[src/rtl/data_io_xfer.sv]
// Download receiver: oversamples the io controller SPI link, decodes file-transfer
// commands and packs payload bytes into a req/ack write port with byte enables.
module data_io_xfer #(
   parameter int unsigned AW         = 16,
   parameter int unsigned DW         = 8,
   parameter int unsigned START_ADDR = 0
) (
   input  logic              clk,
   input  logic              reset,
   input  logic              sck,
   input  logic              ss,
   input  logic              sdi,
   output logic              downloading,
   output logic [7:0]        index,
   output logic [AW-1:0]     size,
   output logic              wr,
   input  logic              wr_ack,
   output logic [AW-1:0]     a,
   output logic [DW-1:0]     d,
   output logic [DW/8-1:0]   be,
   output logic              overrun
);

   localparam logic [7:0] CMD_FILE_TX     = 8'h53;
   localparam logic [7:0] CMD_FILE_TX_DAT = 8'h54;
   localparam logic [7:0] CMD_FILE_INDEX  = 8'h55;

   typedef enum logic [1:0] {IDLE, REQ, FLUSH} state_t;

   state_t            state;
   logic [2:0]        sck_m;
   logic [1:0]        ss_m;
   logic [1:0]        sdi_m;
   logic [3:0]        cnt;
   logic [6:0]        sr;
   logic [7:0]        cmd;
   logic              lane;
   logic [7:0]        lo_byte;

   logic              sample;
   logic [7:0]        pbyte;
   logic              byte_done;
   logic              start_cmd;
   logic              end_cmd;
   logic              accept;
   logic              word_done;
   logic              partial;
   logic [DW-1:0]     word_full;
   logic [DW-1:0]     word_part;
   logic [DW/8-1:0]   be_part;

   always_comb begin
      sample    = sck_m[1] & ~sck_m[2] & ~ss_m[1];
      pbyte     = {sr, sdi_m[1]};
      byte_done = sample && (cnt == 4'd15);
      start_cmd = byte_done && (cmd == CMD_FILE_TX) && pbyte[0];
      end_cmd   = byte_done && (cmd == CMD_FILE_TX) && !pbyte[0];
      accept    = byte_done && (cmd == CMD_FILE_TX_DAT) && downloading && (state != FLUSH);
      partial   = (DW == 16) && lane;
      word_done = accept && ((DW == 8) || lane);
      // For DW=8 the upper-lane write overlays lane 0 with the current byte.
      word_full            = '0;
      word_full[7:0]       = (DW == 16) ? lo_byte : pbyte;
      word_full[DW-1 -: 8] = pbyte;
      word_part            = '0;
      word_part[7:0]       = lo_byte;
      be_part              = '0;
      be_part[0]           = 1'b1;
   end

   always_ff @(posedge clk) begin
      if (reset) begin
         sck_m       <= '0;
         ss_m        <= '0;
         sdi_m       <= '0;
         cnt         <= '0;
         sr          <= '0;
         cmd         <= '0;
         lane        <= 1'b0;
         lo_byte     <= '0;
         state       <= IDLE;
         downloading <= 1'b0;
         index       <= '0;
         size        <= '0;
         wr          <= 1'b0;
         a           <= AW'(START_ADDR);
         d           <= '0;
         be          <= '0;
         overrun     <= 1'b0;
      end else begin
         sck_m <= {sck_m[1:0], sck};
         ss_m  <= {ss_m[0], ss};
         sdi_m <= {sdi_m[0], sdi};

         if (ss_m[1]) begin
            cnt <= '0;
            sr  <= '0;
         end else if (sample) begin
            sr <= pbyte[6:0];
            if (cnt == 4'd7)
               cmd <= pbyte;
            cnt <= (cnt == 4'd15) ? 4'd8 : cnt + 4'd1;
         end

         if (byte_done && (cmd == CMD_FILE_INDEX) && !downloading)
            index <= pbyte;

         if (accept) begin
            size <= size + AW'(1);
            if (DW == 16) begin
               lane <= ~lane;
               if (!lane)
                  lo_byte <= pbyte;
            end
         end

         if (start_cmd) begin
            a           <= AW'(START_ADDR);
            size        <= '0;
            lane        <= 1'b0;
            overrun     <= 1'b0;
            downloading <= 1'b1;
            wr          <= 1'b0;
            state       <= IDLE;
         end else begin
            case (state)
               IDLE: begin
                  if (word_done) begin
                     wr    <= 1'b1;
                     d     <= word_full;
                     be    <= '1;
                     state <= REQ;
                  end else if (end_cmd && downloading) begin
                     if (partial) begin
                        wr    <= 1'b1;
                        d     <= word_part;
                        be    <= be_part;
                        lane  <= 1'b0;
                        state <= FLUSH;
                     end else begin
                        downloading <= 1'b0;
                     end
                  end
               end
               REQ: begin
                  if (wr_ack) begin
                     a     <= a + AW'(1);
                     wr    <= 1'b0;
                     state <= IDLE;
                  end
                  // A word landing on the ack cycle replaces the finished request.
                  if (word_done) begin
                     if (wr_ack) begin
                        wr    <= 1'b1;
                        d     <= word_full;
                        be    <= '1;
                        state <= REQ;
                     end else begin
                        overrun <= 1'b1;
                     end
                  end
                  if (end_cmd) begin
                     if (!wr_ack) begin
                        state <= FLUSH;
                     end else if (partial) begin
                        wr    <= 1'b1;
                        d     <= word_part;
                        be    <= be_part;
                        lane  <= 1'b0;
                        state <= FLUSH;
                     end else begin
                        downloading <= 1'b0;
                        state       <= IDLE;
                     end
                  end
               end
               FLUSH: begin
                  if (!wr || wr_ack) begin
                     if (wr)
                        a <= a + AW'(1);
                     if (partial) begin
                        wr   <= 1'b1;
                        d    <= word_part;
                        be   <= be_part;
                        lane <= 1'b0;
                     end else begin
                        wr          <= 1'b0;
                        downloading <= 1'b0;
                        state       <= IDLE;
                     end
                  end
               end
               default: state <= IDLE;
            endcase
         end
      end
   end

endmodule
[config.mk]
export PLATFORM = asap7
export DESIGN_NAME = data_io_xfer
export DESIGN_NICKNAME = d
export VERILOG_FILES = /design/src/rtl/data_io_xfer.sv
export SDC_FILE = /design/constraint.sdc
export NUM_CORES = 1
export LEC_CHECK = 0
export ABC_AREA = 1
export BUFFER_PORTS_ARGS = -buffer_cell BUFx2_ASAP7_75t_R
export CORE_ASPECT_RATIO = 0.7
export CORE_UTILIZATION = 58
export CORNER = WC
export CTS_CLUSTER_DIAMETER = 10
export DETAILED_ROUTE_END_ITERATION = 10
export PLACE_DENSITY = 0.86
export SLEW_MARGIN = 20
export SYNTH_ARGS = -nofsm -noshare
export SYNTH_HDL_FRONTEND = slang
export SYNTH_SLANG_ARGS = --single-unit
[constraint.sdc]
# times in ps, capacitances in fF
create_clock -name clk -period 560 [get_ports clk]
set_clock_uncertainty 5 [all_clocks]
set_input_delay 56 -clock clk [delete_from_list [all_inputs] [get_ports clk]]
set_output_delay 56 -clock clk [all_outputs]
set_load 2 [all_outputs]
[asap7_excerpts/config.mk]
# Excerpt of asap7/config.mk
# The design's config.mk overrides what is set with ?=.
export DONT_USE_CELLS          = *x1p*_ASAP7* *xp*_ASAP7*
export DONT_USE_CELLS          += SDF* ICG*
export PLACE_DENSITY ?= 0.60
export MIN_ROUTING_LAYER       ?= M2
export MIN_CLK_ROUTING_LAYER   ?= M4
export MAX_ROUTING_LAYER       ?= M7
[asap7_excerpts/tech.lef]
# Excerpt of asap7/lef/asap7_tech_1x_201209.lef
LAYER M2
  TYPE ROUTING ;
  DIRECTION HORIZONTAL ;
  WIDTH 0.018 ;
  PITCH 0.045 0.036 ;
END M2
LAYER M3
  TYPE ROUTING ;
  DIRECTION VERTICAL ;
  PITCH 0.036 ;
  WIDTH 0.018 ;
END M3
LAYER M4
  TYPE ROUTING ;
  DIRECTION HORIZONTAL ;
  PITCH 0.048 ;
  WIDTH 0.024 ;
END M4
LAYER M5
  TYPE ROUTING ;
  DIRECTION VERTICAL ;
  PITCH 0.048 ;
  WIDTH 0.024 ;
END M5
LAYER M6
  TYPE ROUTING ;
  DIRECTION HORIZONTAL ;
  PITCH 0.064 ;
  WIDTH 0.032 ;
END M6
LAYER M7
  TYPE ROUTING ;
  DIRECTION VERTICAL ;
  PITCH 0.064 ;
  WIDTH 0.032 ;
  TYPE ROUTING ;
  DIRECTION VERTICAL ;
END M7
# Excerpt of asap7/lef/asap7sc7p5t_28_R_1x_220121a.lef
SITE asap7sc7p5t
  CLASS CORE ;
  SIZE 0.054 BY 0.270 ;
END asap7sc7p5t
[asap7_excerpts/setRC.tcl]
# Excerpt of asap7/setRC.tcl
# Resistance in kohm and capacitance in fF, per um of wire. Final timing uses extracted values instead.
set_layer_rc -layer M2 -resistance 4.62311E-02 -capacitance 1.84542E-01
set_layer_rc -layer M3 -resistance 3.63251E-02 -capacitance 1.53955E-01
set_layer_rc -layer M4 -resistance 2.03083E-02 -capacitance 1.89434E-01
set_layer_rc -layer M5 -resistance 1.93005E-02 -capacitance 1.71593E-01
set_layer_rc -layer M6 -resistance 1.18619E-02 -capacitance 1.76146E-01
set_layer_rc -layer M7 -resistance 1.25311E-02 -capacitance 1.47030E-01
set_wire_rc -signal -resistance 3.23151E-02 -capacitance 1.73323E-01
set_wire_rc -clock -resistance 5.13971E-02 -capacitance 1.44549E-01
[asap7_excerpts/cells.lib]
/* Excerpt of the cell library that the flow read, with its values unchanged. Cells: for some kinds
   of gate, the type with the most instances after synthesis. Some cells of the worst setup path
   after layout are included. Some of that path's arcs have their delay table, with only the index
   points near the path's slews and loads. Units and nominal conditions, the same in each file, are
   given once. Everything else is left out. */
/* asap7/lib/NLDM/asap7sc7p5t_INVBUF_RVT_SS_nldm_220122.lib.gz */
library (asap7sc7p5t_INVBUF_RVT_SS_nldm_211120) {
  delay_model : table_lookup;
  capacitive_load_unit (1,ff);
  leakage_power_unit : "1pW";
  time_unit : "1ps";
  voltage_unit : "1V";
  nom_temperature : 100;
  nom_voltage : 0.63;
  operating_conditions (PVT_0P63V_100C) {
    process : 1;
    temperature : 100;
    voltage : 0.63;
  }
  lu_table_template (delay_template_7x7_x1) {
    variable_1 : input_net_transition;
    variable_2 : total_output_net_capacitance;
  }
  cell (INVx1_ASAP7_75t_R) {
    area : 0.04374;
    leakage_power () {
      value : 707.158;
    }
    pin (Y) {
      direction : output;
      function : "!A";
    }
    pin (A) {
      direction : input;
      capacitance : 0.578766;
      rise_capacitance : 0.578766;
      fall_capacitance : 0.578112;
    }
  }
  cell (INVx2_ASAP7_75t_R) {
    area : 0.05832;
    pin (Y) {
      direction : output;
      function : "!A";
      timing () {
        related_pin : "A";
        timing_sense : negative_unate;
        timing_type : combinational;
        cell_fall (delay_template_7x7_x1) {
          index_1 ("40, 80");
          index_2 ("1.44, 2.88, 5.76");
          values ( \
            "17.0873, 22.8326, 31.5101", \
            "23.0666, 31.2309, 43.3065" \
          );
        }
      }
    }
    pin (A) {
      direction : input;
      capacitance : 1.10936;
      rise_capacitance : 1.10936;
      fall_capacitance : 1.10765;
    }
  }
}
/* asap7/lib/NLDM/asap7sc7p5t_SEQ_RVT_SS_nldm_220123.lib */
library (asap7sc7p5t_SEQ_RVT_SS_nldm_220123) {
  lu_table_template (delay_template_7x7) {
    variable_1 : input_net_transition;
    variable_2 : total_output_net_capacitance;
  }
  cell (DFFHQNx1_ASAP7_75t_R) {
    area : 0.2916;
    leakage_power () {
      value : 3148.24;
    }
    pin (QN) {
      direction : output;
      function : "IQN";
      timing () {
        related_pin : "CLK";
        timing_sense : non_unate;
        timing_type : rising_edge;
        cell_rise (delay_template_7x7) {
          index_1 ("20, 40, 80");
          index_2 ("1.44, 2.88");
          values ( \
            "82.0118, 94.5251", \
            "88.81, 101.323", \
            "99.1698, 111.686" \
          );
        }
      }
    }
    pin (CLK) {
      direction : input;
      capacitance : 0.446638;
      rise_capacitance : 0.446567;
      fall_capacitance : 0.446638;
    }
    pin (D) {
      direction : input;
      capacitance : 0.524726;
      rise_capacitance : 0.524726;
      fall_capacitance : 0.518657;
    }
    ff (IQN,IQNN) {
      clocked_on : "CLK";
      next_state : "!D";
    }
  }
}
/* asap7/lib/NLDM/asap7sc7p5t_SIMPLE_RVT_SS_nldm_211120.lib.gz */
library (asap7sc7p5t_SIMPLE_RVT_SS_nldm_211120) {
  lu_table_template (delay_template_7x7_x1) {
    variable_1 : input_net_transition;
    variable_2 : total_output_net_capacitance;
  }
  cell (AND3x2_ASAP7_75t_R) {
    area : 0.10206;
    pin (Y) {
      direction : output;
      function : "(A * B * C)";
      timing () {
        related_pin : "A";
        timing_sense : positive_unate;
        timing_type : combinational;
        cell_rise (delay_template_7x7_x1) {
          index_1 ("80, 160, 320");
          index_2 ("1.44, 2.88");
          values ( \
            "60.5579, 67.3084", \
            "76.2499, 83.1626", \
            "98.7731, 106.328" \
          );
        }
      }
    }
    pin (A) {
      direction : input;
      capacitance : 0.548068;
      rise_capacitance : 0.547896;
      fall_capacitance : 0.548068;
    }
    pin (B) {
      direction : input;
      capacitance : 0.509482;
      rise_capacitance : 0.509482;
      fall_capacitance : 0.499963;
    }
    pin (C) {
      direction : input;
      capacitance : 0.542222;
      rise_capacitance : 0.542222;
      fall_capacitance : 0.531635;
    }
  }
  cell (NAND2x1_ASAP7_75t_R) {
    area : 0.08748;
    leakage_power () {
      value : 1019.9;
    }
    pin (Y) {
      direction : output;
      function : "(!A) + (!B)";
    }
    pin (A) {
      direction : input;
      capacitance : 0.924899;
      rise_capacitance : 0.924899;
      fall_capacitance : 0.89242;
    }
    pin (B) {
      direction : input;
      capacitance : 0.924444;
      rise_capacitance : 0.924352;
      fall_capacitance : 0.924444;
    }
  }
  cell (NAND2x2_ASAP7_75t_R) {
    area : 0.1458;
    pin (Y) {
      direction : output;
      function : "(!A) + (!B)";
      timing () {
        related_pin : "B";
        timing_sense : negative_unate;
        timing_type : combinational;
        cell_rise (delay_template_7x7_x1) {
          index_1 ("20, 40, 80");
          index_2 ("2.88, 5.76, 11.52");
          values ( \
            "22.496, 32.0957, 50.7864", \
            "29.5775, 39.4848, 58.0699", \
            "39.5017, 52.8463, 73.075" \
          );
        }
      }
    }
    pin (A) {
      direction : input;
      capacitance : 1.79122;
      rise_capacitance : 1.79122;
      fall_capacitance : 1.73033;
    }
    pin (B) {
      direction : input;
      capacitance : 1.91095;
      rise_capacitance : 1.91095;
      fall_capacitance : 1.90864;
    }
  }
  cell (NAND3x2_ASAP7_75t_R) {
    area : 0.2916;
    pin (Y) {
      direction : output;
      function : "(!A) + (!B) + (!C)";
      timing () {
        related_pin : "A";
        timing_sense : negative_unate;
        timing_type : combinational;
        cell_rise (delay_template_7x7_x1) {
          index_1 ("10, 20, 40");
          index_2 ("5.76, 11.52");
          values ( \
            "31.0477, 49.9714", \
            "34.5665, 53.5123", \
            "41.5357, 60.6683" \
          );
        }
      }
    }
    pin (A) {
      direction : input;
      capacitance : 2.46724;
      rise_capacitance : 2.46419;
      fall_capacitance : 2.46724;
    }
    pin (B) {
      direction : input;
      capacitance : 2.40927;
      rise_capacitance : 2.40927;
      fall_capacitance : 2.32231;
    }
    pin (C) {
      direction : input;
      capacitance : 2.20627;
      rise_capacitance : 2.20627;
      fall_capacitance : 2.10353;
    }
  }
  cell (NOR2x1_ASAP7_75t_R) {
    area : 0.08748;
    leakage_power () {
      value : 1352.53;
    }
    pin (Y) {
      direction : output;
      function : "(!A * !B)";
    }
    pin (A) {
      direction : input;
      capacitance : 0.940205;
      rise_capacitance : 0.913092;
      fall_capacitance : 0.940205;
    }
    pin (B) {
      direction : input;
      capacitance : 0.955654;
      rise_capacitance : 0.955654;
      fall_capacitance : 0.953931;
    }
  }
  cell (NOR2x2_ASAP7_75t_R) {
    area : 0.1458;
    pin (Y) {
      direction : output;
      function : "(!A * !B)";
      timing () {
        related_pin : "A";
        timing_sense : negative_unate;
        timing_type : combinational;
        cell_fall (delay_template_7x7_x1) {
          index_1 ("80, 160");
          index_2 ("2.88, 5.76");
          values ( \
            "38.6908, 49.063", \
            "53.5705, 68.2918" \
          );
        }
      }
    }
    pin (A) {
      direction : input;
      capacitance : 1.81013;
      rise_capacitance : 1.75854;
      fall_capacitance : 1.81013;
    }
    pin (B) {
      direction : input;
      capacitance : 1.92722;
      rise_capacitance : 1.92722;
      fall_capacitance : 1.9247;
    }
  }
}
Use of the excerpt's cells after synthesis
Cells by type
  DFFHQNx1: count 80, area of all instances 23.328 sq um
  INVx1: count 75, area of all instances 3.280 sq um
  NOR2x1: count 50, area of all instances 4.374 sq um
  NAND2x1: count 42, area of all instances 3.674 sq um
  NAND2x2: count 9, area of all instances 1.312 sq um
  INVx2: count 7, area of all instances 0.408 sq um
  NOR2x2: count 6, area of all instances 0.875 sq um
  AND3x2: count 6, area of all instances 0.612 sq um
  NAND3x2: count 4, area of all instances 1.166 sq um
  types not in the excerpt (24): count 189, area of all instances 20.368 sq um
  all cells: count 468, area of all instances 59.399 sq um

Slew, load and delay along the final worst setup path
With extracted wires. A load is pins plus wire; the timer also models wire resistance, so a delay can differ from the table's value at that load.
Launch
  kind: flip-flop to flip-flop
  clock arrival at the launching flip-flop: 92.3 ps
Arcs
  DFFHQNx1: timing arc CLK->QN, transitions rise->rise, input wire delay 0.0 ps, input transition 38.0 ps, load capacitance 2.22 fF, cell delay 94.9 ps
  INVx2: timing arc A->Y, transitions rise->fall, input wire delay 0.1 ps, input transition 50.3 ps, load capacitance 2.62 fF, cell delay 23.7 ps
  NAND3x2: timing arc A->Y, transitions fall->rise, input wire delay 0.2 ps, input transition 25.4 ps, load capacitance 10.01 fF, cell delay 50.0 ps
  NOR2x2: timing arc A->Y, transitions rise->fall, input wire delay 1.2 ps, input transition 94.9 ps, load capacitance 5.64 fF, cell delay 52.1 ps
  NAND2x2: timing arc A->Y, transitions fall->rise, input wire delay 0.2 ps, input transition 53.7 ps, load capacitance 3.18 fF, cell delay 37.3 ps
  INVx2: timing arc A->Y, transitions rise->fall, input wire delay 0.3 ps, input transition 41.5 ps, load capacitance 3.90 fF, cell delay 26.1 ps
  NAND2x2: timing arc B->Y, transitions fall->rise, input wire delay 0.2 ps, input transition 29.5 ps, load capacitance 3.33 fF, cell delay 27.2 ps
  NAND2x2: timing arc B->Y, transitions rise->fall, input wire delay 0.5 ps, input transition 47.2 ps, load capacitance 10.64 fF, cell delay 43.3 ps
  INVx4: timing arc A->Y, transitions fall->rise, input wire delay 0.8 ps, input transition 67.3 ps, load capacitance 23.39 fF, cell delay 59.0 ps
  AND3x2: timing arc A->Y, transitions rise->rise, input wire delay 15.5 ps, input transition 112.1 ps, load capacitance 0.58 fF, cell delay 62.8 ps
End of the path
  data arrival time: 587.8 ps
  data required time: 627.5 ps
  slack: 39.7 ps

==> flow_summary.toml <==
[outcome]
status = "finished, final reports clean"

[timing]
timing.setup.tns_ps = 0
finalSetupViolCount = 0
min_period_ps = 520
fmax_mhz = 1920
slew_violations = 0
rsz0062_at_grt = "no"
fin_crit_sh = 0.929
finalHoldViolCount = 0
slew_headroom = 0.350
worst_pin_slew_ps = 208

[cts]
clkTransAtPathRegs_ps = 38
cts.path.max_buffers = 2
h-tree-depth = 3
cts_buffers = 9
insertion_delay_ps = 92
cts-resized-gates = 0
clockRootBuffer = "BUFx4"
cts_sinks = 80
cts_tree = "built"

[placement]
gp_congestion = 0.546
numPortBuffers = 57
dpl-instance-area_um2 = 63.4
dp_hpwl_um = 725

[power]
vdd_ir_drop_max_mv = 1.56
power_uw = 233
power_density_nw_per_um2 = 3550
power.leakage_uw = 0.895

[die]
start_util = 0.589
die_x_um = 14.1
io_pins = 58
num_rows = 31
core_um2 = 101
die_y_um = 10.5
die-area_um2 = 148

[logic_synthesis]
yosysWarnings = 1
ys.flop_type = "DFFHQNx1"
synth_area_leader_cell = "DFFHQNx1"
synth_area_leaders = "DFFHQNx1, NOR2x1, NAND2x1"
yosysSeqAreaShare = 0.393
syn_area_per_cell_um2 = 0.127
synth_area_um2 = 59.4
synth.most_common_cell = "DFFHQNx1"
synth_top_area_frac = 0.393
synth-async-reset-ratio = 0
synth_seq_cells = 80
synth.distinct_cells = 33
syn_nets = 474
ys_top_cells_by_count = "DFFHQNx1, INVx1, NOR2x1, NAND2x1, AND2x2"
syn_inst = 468

[layout]
area_growth_pct = 10.4
nets = 526
drive_gt1_frac = 0.377
finalInstanceArea_um2 = 65.6
fin_util = 0.650
diodes = 0

[worst_setup_path]
cp.required_ps = 628
rrSetupSlack_ps = 40
timing.rr.end = "a[1]$_SDFFE_PP0P_"
end_kind = "flop"
start_kind = "flop"
rr_startpoint = "sck_m[1]$_SDFF_PP0_"
crit_arrival_ps = 588
ff2ff_path_depth = 9
crit_fanout = 25
crit_type = "flop to flop"

[routing]
routed-wl-m4_um = 91
dr_wl_m3_um = 402
dr.pass1.iters = 3
wirelength_um = 928
drt-m2-wl_um = 398
drt-vias-per-instance = 6.27
drc = 0
antenna_left = 0
drtIter0Drc = 64
wl_per_cell_um = 1.58
num_vias = 3681

[min_path]
holdCritStartpoint = "sck"
whs_endpoint = "sck_m[0]$_SDFF_PP0_"
worst_hold_path.num_cells = 3
hold_path_class = "primary input to flop"

[global_routing]
first_global_vias = 3565
grt_usage = 0.0809
gr-total-overflow = 0
grt_pass1_wl_um = 1570
grt_max_degree = 26

[job]
maxCapViolCount = 0
metal layers:
| layer | global-route usage | up-vias | share of wire |
|---|---|---|---|
| M7 | 0 | - | 0 |
| M6 | 0 | 0 | 0 |
| M5 | 0.0274 | 0 | 0.038 |
| M4 | 0.0326 | 39 | 0.098 |
| M3 | 0.140 | 168 | 0.43 |
| M2 | 0.199 | 1923 | 0.43 |
| M1 | - | 1551 | - |
final cells by class:
type | count | area (um2)
tap | 62 | 1.81
multi-input combinational | 278 | 29.8
fill | 535 | 35.2
inverter | 86 | 4.02
sequential | 80 | 23.3
clock inverter | 4 | 0.292
clock buffer | 12 | 1.55
timing repair buffer | 65 | 4.74
stage by stage:
step	std cells	worst slack [ps]	hold slack, ps
after global routing	587	25.3	6.01
final	587	39.7	11.0
after floorplan	468	143	62.0
after detailed placement	567	56.5	68.1
after CTS	587	53.9	9.22
after global placement	567	67.3	67.0
timing repair:
action                                  in CTS  in global routing
hold endpoints to repair                     9                  0
hold buffers                                 4                  0
setup buffers                                0                  0
endpoints found under the setup margin       0                  0
report_power, final:
part           internal (uW)  switching, uW  total [uW]
combinational           3.48           5.79        9.93
sequential               134          0.877         135
clock                   42.8           45.1        88.0
worst max-delay path, cell delays in order (launching register included):
cell      delay (ps)
DFFHQNx1          95
INVx2             24
NAND3x2           50
NOR2x2            52
NAND2x2           37
INVx2             26
NAND2x2           27
NAND2x2           43
INVx4             59
AND3x2            63
worst max-delay path by stage:
stage	start	end	slack, ps
4_1_cts	ss_m[1]$_SDFF_PP0_	a[1]$_SDFFE_PP0P_	54
5_1_grt	sck_m[1]$_SDFF_PP0_	a[15]$_SDFFE_PP0P_	25
6_report	sck_m[1]$_SDFF_PP0_	a[1]$_SDFFE_PP0P_	40
3_5_place_dp	ss_m[1]$_SDFF_PP0_	a[1]$_SDFFE_PP0P_	57
3_3_place_gp	sck_m[1]$_SDFF_PP0_	a[1]$_SDFFE_PP0P_	67
2_1_floorplan	cnt[3]$_SDFFE_PP0P_	a[14]$_SDFFE_PP0P_	143
state kept, by name (all words and copies together), names as in the netlist:
name / cells
a: 16
size: 16
be: 1
state: 2
cmd: 8
sdi_m: 2
d: 8
wr: 1
overrun: 1
cnt: 4
ss_m: 2
downloading: 1
sck_m: 3
index: 8
sr: 7
cell usage in the layout (no fill, tap or decap), drive strengths merged, types with 19 or more instances in the layout:
master and n:
NAND2 51, BUF 77, DFFHQN 80, AND2 32, AND3 24, INV 90, OAI21 19, OA21 27
NOR2 56
kinds of logic after synthesis:
| family | share of synthesized area |
|---|---|
| DFF | 0.393 |
| buffers and inverters | 0.105 |
| AOI/OAI and AO/OA | 0.158 |
| and+or+nand+nor | 0.339 |
| xor gates and xnor gates | 0.00540 |
Note: power is estimated with default switching activity, not from simulation.
